## src/rtl/bin2bcd_seq.sv

```systemverilog
// Sequential binary-to-BCD converter (double dabble, one bit per clock) with start/busy/done handshake.
// Optional macro BIN2BCD_SAT_EN: out-of-range results saturate to 9999 instead of wrapping mod 10000.
module bin2bcd_seq #(
    parameter int BIN_W = 14
) (
    input  logic             clk,
    input  logic             rst,
    input  logic             start,
    input  logic [BIN_W-1:0] bin_in,
    output logic             busy,
    output logic             done,
    output logic [15:0]      bcd_out,
    output logic             ovf
);

    // Handshake: start is sampled only while busy=0; done pulses for one cycle
    // on the edge that updates bcd_out/ovf, and busy is already low in that cycle.
    localparam logic [0:0] ST_IDLE  = 1'b0;
    localparam logic [0:0] ST_SHIFT = 1'b1;
    localparam logic [4:0] LAST_CNT = 5'(BIN_W - 1);

    logic [0:0]       state_q, state_d;
    logic [BIN_W-1:0] bin_q, bin_d;
    logic [19:0]      bcd_q, bcd_d;
    logic [4:0]       cnt_q, cnt_d;
    logic [15:0]      bcd_out_q, bcd_out_d;
    logic             ovf_q, ovf_d;
    logic             done_q, done_d;
    logic [19:0]      adj_bcd;

    always_comb begin
        adj_bcd = bcd_q;
        for (int i = 0; i < 5; i++) begin
            if (bcd_q[4*i +: 4] >= 4'd5) begin
                adj_bcd[4*i +: 4] = bcd_q[4*i +: 4] + 4'd3;
            end
        end
    end

    always_comb begin
        state_d   = state_q;
        bin_d     = bin_q;
        bcd_d     = bcd_q;
        cnt_d     = cnt_q;
        bcd_out_d = bcd_out_q;
        ovf_d     = ovf_q;
        done_d    = 1'b0;
        case (state_q)
            ST_IDLE: begin
                if (start) begin
                    state_d = ST_SHIFT;
                    bin_d   = bin_in;
                    bcd_d   = '0;
                    cnt_d   = '0;
                end
            end
            ST_SHIFT: begin
                bcd_d = {adj_bcd[18:0], bin_q[BIN_W-1]};
                bin_d = {bin_q[BIN_W-2:0], 1'b0};
                cnt_d = cnt_q + 5'd1;
                if (cnt_q == LAST_CNT) begin
                    state_d = ST_IDLE;
                    done_d  = 1'b1;
                    ovf_d   = (bcd_d[19:16] != 4'd0);
`ifdef BIN2BCD_SAT_EN
                    bcd_out_d = ovf_d ? 16'h9999 : bcd_d[15:0];
`else
                    bcd_out_d = bcd_d[15:0];
`endif
                end
            end
            default: state_d = ST_IDLE;
        endcase
    end

    always_ff @(posedge clk or negedge rst) begin
        if (!rst) begin
            state_q   <= ST_IDLE;
            bin_q     <= '0;
            bcd_q     <= '0;
            cnt_q     <= '0;
            bcd_out_q <= '0;
            ovf_q     <= 1'b0;
            done_q    <= 1'b0;
        end else begin
            state_q   <= state_d;
            bin_q     <= bin_d;
            bcd_q     <= bcd_d;
            cnt_q     <= cnt_d;
            bcd_out_q <= bcd_out_d;
            ovf_q     <= ovf_d;
            done_q    <= done_d;
        end
    end

    assign busy    = (state_q == ST_SHIFT);
    assign done    = done_q;
    assign bcd_out = bcd_out_q;
    assign ovf     = ovf_q;

endmodule

```

## config.mk

```make
export PLATFORM = asap7
export DESIGN_NAME = bin2bcd_seq
export DESIGN_NICKNAME = d
export VERILOG_FILES = /design/src/rtl/bin2bcd_seq.sv
export SDC_FILE = /design/constraint.sdc
export NUM_CORES = 1
export LEC_CHECK = 0
export BUFFER_PORTS_ARGS = -buffer_cell BUFx4_ASAP7_75t_R
export CAP_MARGIN = 20
export CELL_PAD_IN_SITES_DETAIL_PLACEMENT = 2
export CELL_PAD_IN_SITES_GLOBAL_PLACEMENT = 2
export CORE_AREA = 2 2 12.2 12.4
export CORNER = TC
export CTS_BUF_LIST = BUFx2_ASAP7_75t_R BUFx4_ASAP7_75t_R BUFx8_ASAP7_75t_R
export DETAILED_ROUTE_END_ITERATION = 8
export DIE_AREA = 0 0 14.2 14.4
export PLACE_DENSITY = 0.86
export SYNTH_ARGS = -nofsm -noshare
export SYNTH_HDL_FRONTEND = slang
export SYNTH_SLANG_ARGS = --single-unit
```

## constraint.sdc

```tcl
# times in ps, capacitances in fF
create_clock -name clk -period 626 [get_ports clk]
set_clock_uncertainty 20 [all_clocks]
set_input_delay 31.3 -clock clk [delete_from_list [all_inputs] [get_ports clk]]
set_output_delay 31.3 -clock clk [all_outputs]
set_load 1 [all_outputs]
```

## asap7_excerpts/config.mk

```make
# From asap7/config.mk (excerpt)
# The design's config.mk overrides what is set with ?=.
export DONT_USE_CELLS          = *x1p*_ASAP7* *xp*_ASAP7*
export DONT_USE_CELLS          += SDF* ICG*
export IO_PLACER_H             ?= M4
export IO_PLACER_V             ?= M5
export MIN_ROUTING_LAYER       ?= M2
export MIN_CLK_ROUTING_LAYER   ?= M4
export MAX_ROUTING_LAYER       ?= M7
```

## asap7_excerpts/tech.lef

```lef
# From asap7/lef/asap7_tech_1x_201209.lef (excerpt)
LAYER M1
  TYPE ROUTING ;
  DIRECTION VERTICAL ;
  PITCH 0.036 ;
  WIDTH 0.018 ;
END M1
LAYER M2
  TYPE ROUTING ;
  DIRECTION HORIZONTAL ;
  WIDTH 0.018 ;
  PITCH 0.045 0.036 ;
END M2
LAYER M3
  TYPE ROUTING ;
  DIRECTION VERTICAL ;
  PITCH 0.036 ;
  WIDTH 0.018 ;
END M3
LAYER M4
  TYPE ROUTING ;
  DIRECTION HORIZONTAL ;
  PITCH 0.048 ;
  WIDTH 0.024 ;
END M4
LAYER M5
  TYPE ROUTING ;
  DIRECTION VERTICAL ;
  PITCH 0.048 ;
  WIDTH 0.024 ;
END M5
LAYER M6
  TYPE ROUTING ;
  DIRECTION HORIZONTAL ;
  PITCH 0.064 ;
  WIDTH 0.032 ;
END M6
LAYER M7
  TYPE ROUTING ;
  DIRECTION VERTICAL ;
  PITCH 0.064 ;
  WIDTH 0.032 ;
  TYPE ROUTING ;
  DIRECTION VERTICAL ;
END M7
# From asap7/lef/asap7sc7p5t_28_R_1x_220121a.lef (excerpt)
SITE asap7sc7p5t
  CLASS CORE ;
  SIZE 0.054 BY 0.270 ;
END asap7sc7p5t
```

## asap7_excerpts/setRC.tcl

```tcl
# From asap7/setRC.tcl (excerpt)
# Resistance in kohm and capacitance in fF, per um of wire. Final timing uses extracted values instead.
set_layer_rc -layer M2 -resistance 4.62311E-02 -capacitance 1.84542E-01
set_layer_rc -layer M3 -resistance 3.63251E-02 -capacitance 1.53955E-01
set_layer_rc -layer M4 -resistance 2.03083E-02 -capacitance 1.89434E-01
set_layer_rc -layer M5 -resistance 1.93005E-02 -capacitance 1.71593E-01
set_layer_rc -layer M6 -resistance 1.18619E-02 -capacitance 1.76146E-01
set_layer_rc -layer M7 -resistance 1.25311E-02 -capacitance 1.47030E-01
set_wire_rc -signal -resistance 3.23151E-02 -capacitance 1.73323E-01
set_wire_rc -clock -resistance 5.13971E-02 -capacitance 1.44549E-01
```

## asap7_excerpts/cells.lib

```liberty
/* An excerpt, not the whole library; the values are those that the flow read. It holds, for a
   selection of cell families, the type with the most instances after synthesis (run 1). Some cells
   of the worst setup path after synthesis (run 1) are included. Some of that path's arcs have their
   delay table, with only the index points near the path's slews and loads. Where several tables fit
   an arc's edges, the slowest sets its delay; tables that set no delay on this path are left out.
   The other tables are samples, cut to their first index points. All files have the units and
   conditions of the first. Everything else is left out. */
/* asap7/lib/NLDM/asap7sc7p5t_AO_RVT_TT_nldm_211120.lib.gz */
library (asap7sc7p5t_AO_RVT_TT_nldm_211120) {
  delay_model : table_lookup;
  capacitive_load_unit (1,ff);
  leakage_power_unit : "1pW";
  time_unit : "1ps";
  voltage_unit : "1V";
  nom_temperature : 25;
  nom_voltage : 0.7;
  operating_conditions (PVT_0P7V_25C) {
    process : 1;
    temperature : 25;
    voltage : 0.7;
  }
  lu_table_template (delay_template_7x7_x1) {
    variable_1 : input_net_transition;
    variable_2 : total_output_net_capacitance;
  }
  cell (AO21x2_ASAP7_75t_R) {
    area : 0.10206;
    pin (Y) {
      direction : output;
      function : "(A1 * A2) + (B)";
      timing () {
        related_pin : "B";
        timing_sense : positive_unate;
        timing_type : combinational;
        when : "(!A1 * A2)";
        cell_rise (delay_template_7x7_x1) {
          index_1 ("5, 10, 20");
          index_2 ("1.44, 2.88");
          values ( \
            "15.6328, 18.9114", \
            "17.4474, 20.7418", \
            "20.6927, 23.9607" \
          );
        }
      }
    }
    pin (A1) {
      direction : input;
      capacitance : 0.556339;
    }
    pin (A2) {
      direction : input;
      capacitance : 0.5718;
    }
    pin (B) {
      direction : input;
      capacitance : 0.572446;
    }
  }
}
/* asap7/lib/NLDM/asap7sc7p5t_INVBUF_RVT_TT_nldm_220122.lib.gz */
library (asap7sc7p5t_INVBUF_RVT_TT_nldm_211120) {
  lu_table_template (delay_template_7x7_x1) {
    variable_1 : input_net_transition;
    variable_2 : total_output_net_capacitance;
  }
  cell (BUFx6f_ASAP7_75t_R) {
    area : 0.1458;
    pin (Y) {
      direction : output;
      function : "A";
      timing () {
        related_pin : "A";
        timing_sense : positive_unate;
        timing_type : combinational;
        cell_rise (delay_template_7x7_x1) {
          index_1 ("20, 40, 80");
          index_2 ("2.88, 5.76, 11.52, 23.04");
          values ( \
            "19.7255, 22.1322, 26.3731, 34.3126", \
            "24.7103, 27.1907, 31.4782, 39.4574", \
            "31.5073, 34.1041, 38.4662, 46.4557" \
          );
        }
      }
    }
    pin (A) {
      direction : input;
      capacitance : 1.20287;
    }
  }
  cell (INVx1_ASAP7_75t_R) {
    area : 0.04374;
    leakage_power () {
      value : 51.1588;
    }
    pin (Y) {
      direction : output;
      function : "!A";
      timing () {
        related_pin : "A";
        timing_sense : negative_unate;
        timing_type : combinational;
        cell_rise (delay_template_7x7_x1) {
          index_1 ("40, 80");
          index_2 ("1.44, 2.88, 5.76");
          values ( \
            "20.6986, 28.2361, 39.9619", \
            "28.1233, 38.7407, 54.3196" \
          );
        }
      }
    }
    pin (A) {
      direction : input;
      capacitance : 0.619928;
    }
  }
}
/* asap7/lib/NLDM/asap7sc7p5t_OA_RVT_TT_nldm_211120.lib.gz */
library (asap7sc7p5t_OA_RVT_TT_nldm_211120) {
  cell (OA211x2_ASAP7_75t_R) {
    area : 0.11664;
    leakage_power () {
      value : 158.446;
    }
    pin (Y) {
      direction : output;
      function : "(A1 * B * C) + (A2 * B * C)";
    }
    pin (A1) {
      direction : input;
      capacitance : 0.488092;
    }
    pin (A2) {
      direction : input;
      capacitance : 0.516908;
    }
    pin (B) {
      direction : input;
      capacitance : 0.393812;
    }
    pin (C) {
      direction : input;
      capacitance : 0.404454;
    }
  }
}
/* asap7/lib/NLDM/asap7sc7p5t_SEQ_RVT_TT_nldm_220123.lib */
library (asap7sc7p5t_SEQ_RVT_TT_nldm_220123) {
  lu_table_template (delay_template_7x7) {
    variable_1 : input_net_transition;
    variable_2 : total_output_net_capacitance;
  }
  power_lut_template (passive_power_template_7x1) {
    variable_1 : input_transition_time;
  }
  cell (DFFASRHQNx1_ASAP7_75t_R) {
    area : 0.37908;
    leakage_power () {
      value : 288.555;
    }
    pin (QN) {
      direction : output;
      function : "IQN";
      timing () {
        related_pin : "CLK";
        timing_sense : non_unate;
        timing_type : rising_edge;
        cell_fall (delay_template_7x7) {
          index_1 ("5, 10");
          index_2 ("2.88, 5.76, 11.52");
          values ( \
            "67.2161, 80.6453, 102.26", \
            "68.9454, 82.3745, 103.994" \
          );
        }
      }
    }
    pin (CLK) {
      direction : input;
      capacitance : 0.462899;
      internal_power () {
        when : "(!D * !RESETN * !SETN * !QN)";
        rise_power (passive_power_template_7x1) {
          index_1 ("5, 10");
          values ( \
            "0.267014, 0.264108" \
          );
        }
      }
    }
    pin (D) {
      direction : input;
      capacitance : 0.561679;
    }
    pin (RESETN) {
      direction : input;
      capacitance : 0.73979;
    }
    pin (SETN) {
      direction : input;
      capacitance : 1.07945;
    }
    ff (IQN,IQNN) {
      clear : "!SETN";
      clocked_on : "CLK";
      next_state : "!D";
      preset : "!RESETN";
    }
  }
}
/* asap7/lib/NLDM/asap7sc7p5t_SIMPLE_RVT_TT_nldm_211120.lib.gz */
library (asap7sc7p5t_SIMPLE_RVT_TT_nldm_211120) {
  lu_table_template (delay_template_7x7_x1) {
    variable_1 : input_net_transition;
    variable_2 : total_output_net_capacitance;
  }
  cell (AND2x2_ASAP7_75t_R) {
    area : 0.08748;
    pin (Y) {
      direction : output;
      function : "(A * B)";
      timing () {
        related_pin : "A";
        timing_sense : positive_unate;
        timing_type : combinational;
        cell_rise (delay_template_7x7_x1) {
          index_1 ("5, 10, 20, 40");
          index_2 ("1.44, 2.88, 5.76");
          values ( \
            "19.6216, 23.2398, 29.5261", \
            "20.8447, 24.452, 30.7625", \
            "23.1758, 26.7769, 33.0713", \
            "27.0086, 30.6699, 37.0588" \
          );
        }
      }
    }
    pin (A) {
      direction : input;
      capacitance : 0.483326;
    }
    pin (B) {
      direction : input;
      capacitance : 0.526322;
    }
  }
  cell (NAND2x1_ASAP7_75t_R) {
    area : 0.08748;
    leakage_power () {
      value : 91.2355;
    }
    pin (Y) {
      direction : output;
      function : "(!A) + (!B)";
    }
    pin (A) {
      direction : input;
      capacitance : 0.990183;
    }
    pin (B) {
      direction : input;
      capacitance : 0.990331;
    }
  }
}
```

**Use of the excerpt's cells after synthesis (run 1)**

Cells by type:

| library cell | number | area (µm²) |
|---|---|---|
| DFFASRHQNx1 | 58 | 21.987 |
| NAND2x1 | 37 | 3.237 |
| INVx1 | 33 | 1.443 |
| OA211x2 | 21 | 2.449 |
| AND2x2 | 9 | 0.787 |
| BUFx6f | 4 | 0.583 |
| AO21x2 | 2 | 0.204 |
| other types (19) | 138 | 14.390 |
| total | 302 | 45.081 |

**Cell delays on the worst setup path before layout (run 1)**

Ideal clock, no wire load.

- Kind: flip-flop to flip-flop
- Launch clock arrival: 0.0 ps

Arcs:

| library cell | arc | edge in and out | input slew (ps) | output load (fF) | arc delay (ps) | output arrival (ps) |
|---|---|---|---|---|---|---|
| DFFASRHQNx1 | CLK -> QN | rise -> fall | 0.0 | 4.26 | 71.9 | 71.9 |
| INVx1 | A -> Y | fall -> rise | 46.9 | 2.55 | 28.2 | 100.1 |
| AND5x1 | A -> Y | rise -> rise | 33.3 | 2.82 | 50.0 | 150.1 |
| BUFx6f | A -> Y | rise -> rise | 34.7 | 8.51 | 27.9 | 178.0 |
| AND2x2 | A -> Y | rise -> rise | 17.4 | 0.57 | 20.4 | 198.4 |
| AO21x2 | B -> Y | rise -> rise | 8.2 | 0.56 | 14.8 | 213.2 |

- Arrival: 213.2 ps
- Data required time: 587.2 ps
- Path slack: 374.0 ps

==> results of run 1 <==
routing by layer:
metal  wire [um]  GRT usage [%]  share of wire, %  vias to the layer above
M7             0              0                 0                        -
M6             0              0                 0                        0
M5            30           2.02               3.2                        0
M4            66           2.25               7.0                       33
M3           494           12.0                52                      124
M2           356           12.3                38                     1816
M1             -              -                 -                     1164
state kept, by name, summed over array words and instances (netlist names):
register	cells
bcd_out	16
bcd_q	20
bin_q	14
busy	1
cnt_q	5
done	1
ovf	1
final timing paths:
path,start,end,depth (start not counted)
min in group clk,bin_in[13],bin_q[13],5
worst max-delay path,busy,busy,3
max in group asynchronous,rst,bcd_out[6],4
worst max register to register,busy,bcd_q[7],4
worst min-delay path,rst,bin_q[6],4
worst min register to register,bin_q[9],bin_q[10],1
placed cells by master (no fill, tap or decap), drive strengths merged:
master	n
AND2	12
AND3	5
AND5	2
AO21	20
AO32	5
AOI21	20
AOI22	1
BUF	70
DFFASRHQN	58
INV	35
NAND2	37
NAND3	1
NOR2	5
OA21	13
OA211	21
OAI21	14
OAI22	8
OR2	1
OR3	14
OR5	1
TIEHI	58
XNOR2	6
where the power goes:
| group | switching (uW) | internal (uW) |
|---|---|---|
| Sequential | 66.0 | 180 |
| Clock | 39.9 | 34.1 |
| Combinational | 127 | 154 |
| Total | 233 | 369 |
synth_stat cells, types with 2 or more instances:
master / instances / share of area (%)
DFFASRHQNx1: 58 / 49
NAND2x1: 37 / 7.2
INVx1: 33 / 3.2
OA211x2: 21 / 5.4
AOI21x1: 20 / 5.2
AO21x1: 18 / 3.5
BUFx2: 18 / 2.9
OAI21x1: 14 / 3.6
OR3x1: 14 / 2.7
OA21x2: 13 / 2.9
AND2x2: 9 / 1.7
OAI22x1: 8 / 2.6
XNOR2x2: 6 / 2.1
AND3x1: 5 / 0.97
AO32x1: 5 / 1.3
NOR2x1: 5 / 0.97
BUFx6f: 4 / 1.3
AND2x4: 3 / 0.97
AND5x1: 2 / 0.52
AO21x2: 2 / 0.45
BUFx3: 2 / 0.39
per-stage QoR:
| step | worst slack, ps | utilization (%) |
|---|---|---|
| floorplan | 374 | - |
| global placement | 278 | 51.0 |
| detailed placement | 272 | 51.0 |
| CTS | 260 | 53.8 |
| global route | 246 | 53.9 |
| finish | 261 | 53.9 |
layout make-up:
type                            count  area, um^2  area share, %
Clock buffer                       14        1.33           2.44
Tie cell                           58        2.54           4.67
Inverter                           33        1.44           2.66
Sequential cell                    58        22.0           40.5
Timing Repair Buffer               56        5.23           9.63
Clock inverter                      2       0.117          0.215
Tap cell                           74        2.16           3.97
Multi-Input combinational cell    186        19.5           36.0
repair_timing:
action / CTS / global route
hold buffers: 18 / 1
endpoints found under the hold margin: 72 / 1
setup buffers: 0 / 0
critical path: stages (launching register included):
cell and delay (ps):
DFFASRHQNx1 109, INVx1 30, BUFx3 58, BUFx4 46
kinds of logic after synthesis:
kind of cell           Yosys count  share of synthesized area (%)
AO/OA/AOI/OAI                  102                           25.3
AND/OR/NAND/NOR                 78                           15.9
flip-flops                      58                           48.8
buffers and inverters           57                           7.79
XOR/XNOR                         6                           2.13
other                            1                         0.0970
==> metrics.yaml, run 1 <==
cts_tree: "done"
async_flop_share_pct: 100
maxSlewHeadroom_pct: 36.4
finalSetupTns_ps: 0
drtPass1Iterations: 3
start_util_pct: 44.7
crit_path_start_kind: "flip-flop"
crit_fanout: 30
period_share_pct: 58.4
syn_avg_cell_area_um2: 0.149
grt_setup_unrepaired: "no"
wl_per_cell_um: 1.97
synth-main-ff-cell: "DFFASRHQNx1"
hold_slack_ps: 0.628
layout-drive-gt1-share_pct: 31.2
fmax_ghz: 2.74
num_rows: 37
vias: 3137
path_class: "flip-flop to primary output"
routabilityCongestion: 0.531
totalWireLength_um: 947
netlist_area_um2: 45.1
clk_latency_ps: 63
diodes: 0
placed_cells: 446
clk_path_buf_depth: 2
die_h_um: 14.4
p_total_uw: 602
clkTransAtPathRegs_ps: 30
drt_iter0_drc: 123
nNetsFinal: 419
leakage_uw: 0.0353
drcViolationCount: 0
setup_viol: 0
areaGrowthSynthToFinish_pct: 20.5
worstPathArrival_ps: 314
layout_min_cycle_time_ps: 365
grt_overflow_total: 0
die_area_um2: 204
ys.warnings.count: 1
ys_seq_area_share_pct: 48.8
final_cells: 481
stdcell_area_um2: 54.3
io_buffers: 35
power_density_nw_per_um2: 11100
synthCells: 302
drv_slew: 0
grt_pass1_wl_mm: 1.55
core_area_um2: 101
grt_pass1_vias: 3127
tightest_slew_ps: 204
required_ps: 575
peakVddDrop_mv: 3.06
cts.sinks: 58
hold_viol: 0
cts_made_buffers: 9
yosysUniqueCellTypes: 26
fillers: 679
ant_nets: 0
end_kind: "primary output"
die_width_um: 14.2
ys_seq_elements: 58
place_area_um2: 51.4
root_buffer: "BUFx2"
io_pins: 36
hp-class: "input port to asynchronous set/reset pin"
outcome: "finished clean"
dp.final_hpwl_um: 639
grtUsageTotal_pct: 5.87
reg2reg_slack_ps: 271
maxCapViolCount: 0
grt_max_degree: 59
via_per_inst: 6.52
htreeDepth: 3
Note: power is estimated with default switching activity, not from simulation.
==> inputs of run 2 (changes only) <==
CORE_AREA = 2 2 13 13.2   (was 2 2 12.2 12.4)
DIE_AREA = 0 0 15 15.2   (was 0 0 14.2 14.4)
PLACE_DENSITY = 0.79   (was 0.86)
clock period = 330 ps   (was 626 ps; I/O delays follow)
==> metrics.yaml, run 2 (synthesized netlist as in run 1, its figures left out) <==
fmax_ghz: 3.41
via_per_inst: 6.42
path_cells: "INVx1 -> BUFx3 -> BUFx4"
hold_viol: 0
required_ps: 294
drcViolationCount: 0
layout-drive-gt1-share_pct: 34.4
root_buffer: "BUFx4"
cp_top_family: "buffers and inverters"
tightest_slew_ps: 114
grt_setup_unrepaired: "no"
grt_overflow_total: 0
io_pins: 36
largest_register_ffs: 20
nNetsFinal: 439
grtUsageTotal_pct: 5.41
placed_cells: 459
setup_viol: 0
cts_made_buffers: 9
power_density_nw_per_um2: 20800
peakVddDrop_mv: 6.81
layout_min_cycle_time_ps: 293
finalSetupTns_ps: 0
outcome: "finished clean"
worstPathArrival_ps: 257
ant_nets: 0
cpMaxStageDelayCell: "DFFASRHQNx1"
slowest_delay_ps: 66
period_share_pct: 88.9
totalWireLength_um: 999
wl_m2_um: 373
cp.depth: 3
die_width_um: 15
wl_m3_um: 537
die_h_um: 15.2
final_cell_mix: "DFFASRHQNx1, TIEHIx1, BUFx4, NAND2x1, BUFx2"
cts_setup_buffers: 0
drv_slew: 0
diodes: 0
ff2ff_path_depth: 4
registers.top_by_ff_count: "bcd_q"
cts_tree: "done"
cp_num_buf_inv: 3
routabilityCongestion: 0.509
maxSlewHeadroom_pct: 64.4
crit_fanout: 30
grt_max_degree: 59
num_rows: 40
end_kind: "primary output"
min_path_cells: 4
dr_wl_m4_um: 51
clk_path_buf_depth: 2
die_area_um2: 228
layout_setup_ws_ps: 36.7
clkTransAtPathRegs_ps: 20
htreeDepth: 3
io_buffers: 35
clk_latency_ps: 61
final_cells: 507
vias: 3253
crit_path_start_kind: "flip-flop"
grt_pass1_wl_mm: 1.61
dp.final_hpwl_um: 652
hp-class: "input port to flip-flop"
wl_per_cell_um: 1.97
maxCapViolCount: 0
path_class: "flip-flop to primary output"
leakage_uw: 0.0378
drt_iter0_drc: 108
start_util_pct: 38.3
pre_cts_slack_ps: 55.9
drtPass1Iterations: 3
grt_pass1_vias: 3236
core_area_um2: 118
cts.sinks: 58
areaGrowthSynthToFinish_pct: 24.9
run 2: cell types whose count changed in the layout (fill, tap and decap cells not counted):
cell | previous run | this run
BUFx8 | 4 | 3
BUFx3 | 2 | 8
INVx2 | 2 | 1
INVx3 | 0 | 1
BUFx6f | 0 | 1
BUFx4 | 35 | 44
BUFx2 | 29 | 34
run 2: what timing repair did:
| item | 4_1_cts | 5_1_grt |
|---|---|---|
| endpoints found under the hold margin | 79 | 4 |
| endpoints found under the setup margin | 0 | 0 |
| hold buffers | 28 | 4 |
run 2: power by group:
group	switching, uW	internal, uW
logic	252	302
registers	116	344
clock network	76.0	79.7
total	444	725
run 2: routing by layer:
layer	vias to the layer above	part of all wire (%)	GRT usage, %
M4	33	5.1	1.77
M6	0	0	0
M5	0	3.6	2.08
M2	1897	37	10.7
M7	-	0	0
M1	1204	-	-
M3	119	54	11.7
run 2: worst reg2reg max path: stages, from the launching register on:
cell and delay [ps]:
DFFASRHQNx1 80, NOR2x1 20, AND5x1 73, BUFx3 41, OA21x2 24
run 2: layout make-up:
class,instances,area (um^2)
clock inverters,2,0.131
well taps,80,2.33
inverters,33,1.44
clock buffers,14,1.49
flip-flops and latches,58,22.0
repair buffers,76,6.85
multi-input cells,186,19.5
tie cells,58,2.54
fillers,772,61.5
run 2: final timing paths:
path | from | to | slack, ps
max | busy | busy | 37
min | bin_in[2] | bin_q[2] | 7
max reg2reg | cnt_q[2] | bcd_out[13] | 56
min reg2reg | bin_q[5] | bin_q[6] | 35
max in group asynchronous | rst | bcd_q[7] | 241
min in group asynchronous | rst | bin_q[6] | 8
run 2: through the flow:
step / instance area, um^2 / power (uW) / utilization (%) / hold slack, ps
finish: 56.3 / 1170 / 47.8 / 7.19
global route: 56.3 / 1220 / 47.8 / 2.26
CTS: 56.0 / 1180 / 47.5 / 0.0765
detailed placement: 52.3 / 1020 / 44.4 / 29.3
global placement: 52.3 / 1000 / 44.4 / 28.9
floorplan: 47.6 / 911 / - / -24.7
==> inputs of run 3 (changes only) <==
CELL_PAD_IN_SITES_DETAIL_PLACEMENT = default   (was 2)
CELL_PAD_IN_SITES_GLOBAL_PLACEMENT = default   (was 2)
CORE_AREA = 2 2 11.6 11.8   (was 2 2 13 13.2)
DIE_AREA = 0 0 13.6 13.8   (was 0 0 15 15.2)
PLACE_DENSITY = 0.73   (was 0.79)
==> metrics.yaml, run 3 (synthesized netlist as in run 1, its figures left out) <==
tightest_slew_ps: 256
crit_fanout: 42
crit_path_start: "busy"
grtUsageTotal_pct: 5.24
stdcell_area_um2: 56.0
multi_input_area_um2: 19.5
dr_wl_m4_um: 65
maxSlewHeadroom_pct: 19.9
start_util_pct: 50.2
crit_path_start_kind: "flip-flop"
cts_tree: "done"
die_area_um2: 188
ant_nets: 0
drv_slew: 0
path_cells: "BUFx10 -> OR5x1 -> BUFx3 -> AND2x4 -> AOI21x1"
clkTransAtPathRegs_ps: 29
m4_usage_pct: 1.88
root_buffer: "BUFx2"
timing.rr.start: "busy"
outcome: "finished clean"
grt_util_m2_pct: 11.5
grt_max_degree: 59
final_cells: 503
setup_viol: 0
clk_path_buf_depth: 2
worstPathArrival_ps: 312
areaGrowthSynthToFinish_pct: 24.2
power_density_nw_per_um2: 20200
wl_m3_um: 402
io_buffers: 35
fillers: 499
routabilityCongestion: 0.531
cpMaxStageDelayCell: "DFFASRHQNx1"
dp.final_hpwl_um: 532
regArea_um2: 22.0
wl_per_cell_um: 1.59
leakage_uw: 0.0378
end_kind: "flip-flop"
die_width_um: 13.6
core_area_um2: 89.8
drt_iter0_drc: 102
cts_resized: 0
cts_hold_buf: 39
grt_setup_unrepaired: "no"
vias: 3133
peakVddDrop_mv: 5.30
layout_min_cycle_time_ps: 291
registers.top_by_ff_count: "bcd_q"
clk_latency_ps: 61
diodes: 0
maxCapViolCount: 0
nNetsFinal: 445
largest_register_ffs: 20
htreeDepth: 3
die_h_um: 13.8
grt_pass1_wl_mm: 1.31
finalSetupTns_ps: 0
placed_cells: 447
grt_pass1_vias: 2890
required_ps: 351
final_cell_mix: "DFFASRHQNx1, TIEHIx1, BUFx2, NAND2x1, BUFx4"
path_class: "flip-flop to flip-flop"
use_m3_pct: 10.2
fmax_ghz: 3.44
min_from: "start"
via_per_inst: 6.23
hp-class: "input port to flip-flop"
layout-drive-gt1-share_pct: 35.3
grt_overflow_total: 0
cts_made_buffers: 9
busiest_layer: "M2"
period_share_pct: 88.2
num_rows: 35
cts_setup_buffers: 0
totalWireLength_um: 801
wl_m2_um: 303
drtPass1Iterations: 4
io_pins: 36
place_area_um2: 51.8
hold_viol: 0
cts.sinks: 58
slowest_delay_ps: 69
drcViolationCount: 0
==> run 3: cell types whose count changed in the layout (fill, tap and decap cells not counted) <==
cell    before  now
BUFx8        3    1
BUFx4       44   35
BUFx6f       1    0
INVx2        1    3
BUFx10       0    1
BUFx3        8    6
BUFx2       34   52
INVx3        1    0
==> run 3: per-layer routing <==
layer / up-vias / part of all wire (%)
M1: 1216 / -
M2: 1737 / 38
M3: 150 / 50
M4: 30 / 8.1
M5: 0 / 3.7
M6: 0 / 0
M7: - / 0
==> run 3: final timing paths <==
check,endpoint,cells past startpoint,slack (ps)
max,bcd_out[10],5,39
min,bcd_q[16],4,4
max reg2reg,bcd_out[10],5,39
min reg2reg,bin_q[13],1,29
max in group asynchronous,bcd_q[18],3,215
min in group asynchronous,bcd_out[5],3,18
==> run 3: where the power goes <==
part           internal (uW)  switching (uW)  leakage (uW)
clock                   48.2            73.2       0.00121
combinational            307             246        0.0267
sequential               343             114       0.00989
total                    698             433        0.0378
==> run 3: layout make-up <==
type / instances / share of cell area [%]
sequential: 58 / 39.3
multi-input combinational: 186 / 34.9
timing repair buffer: 82 / 12.9
tie: 58 / 4.53
tap: 70 / 3.65
inverter: 33 / 2.58
clock buffer: 13 / 1.88
clock inverter: 3 / 0.313
==> run 3: critical path, delay by kind of cell (launching register included) <==
kind,cells,cell delay [ps]
buffers and inverters,2,80
and+or+nand+nor,2,77
DFF,1,69
AOI/OAI and AO/OA,1,11
==> run 3: per-stage QoR <==
| stage | util [%] | total power [uW] | hold WS [ps] | setup slack, ps |
|---|---|---|---|---|
| 3_5_place_dp | 57.7 | 1000 | 30.1 | 46.6 |
| 6_report | 62.3 | 1130 | 3.52 | 39.0 |
| 4_1_cts | 62.3 | 1140 | 2.19 | 39.0 |
| 3_3_place_gp | 57.7 | 995 | 29.3 | 48.6 |
| 2_1_floorplan | - | 911 | -24.7 | 78.0 |
| 5_1_grt | 62.3 | 1180 | 0.792 | 25.7 |
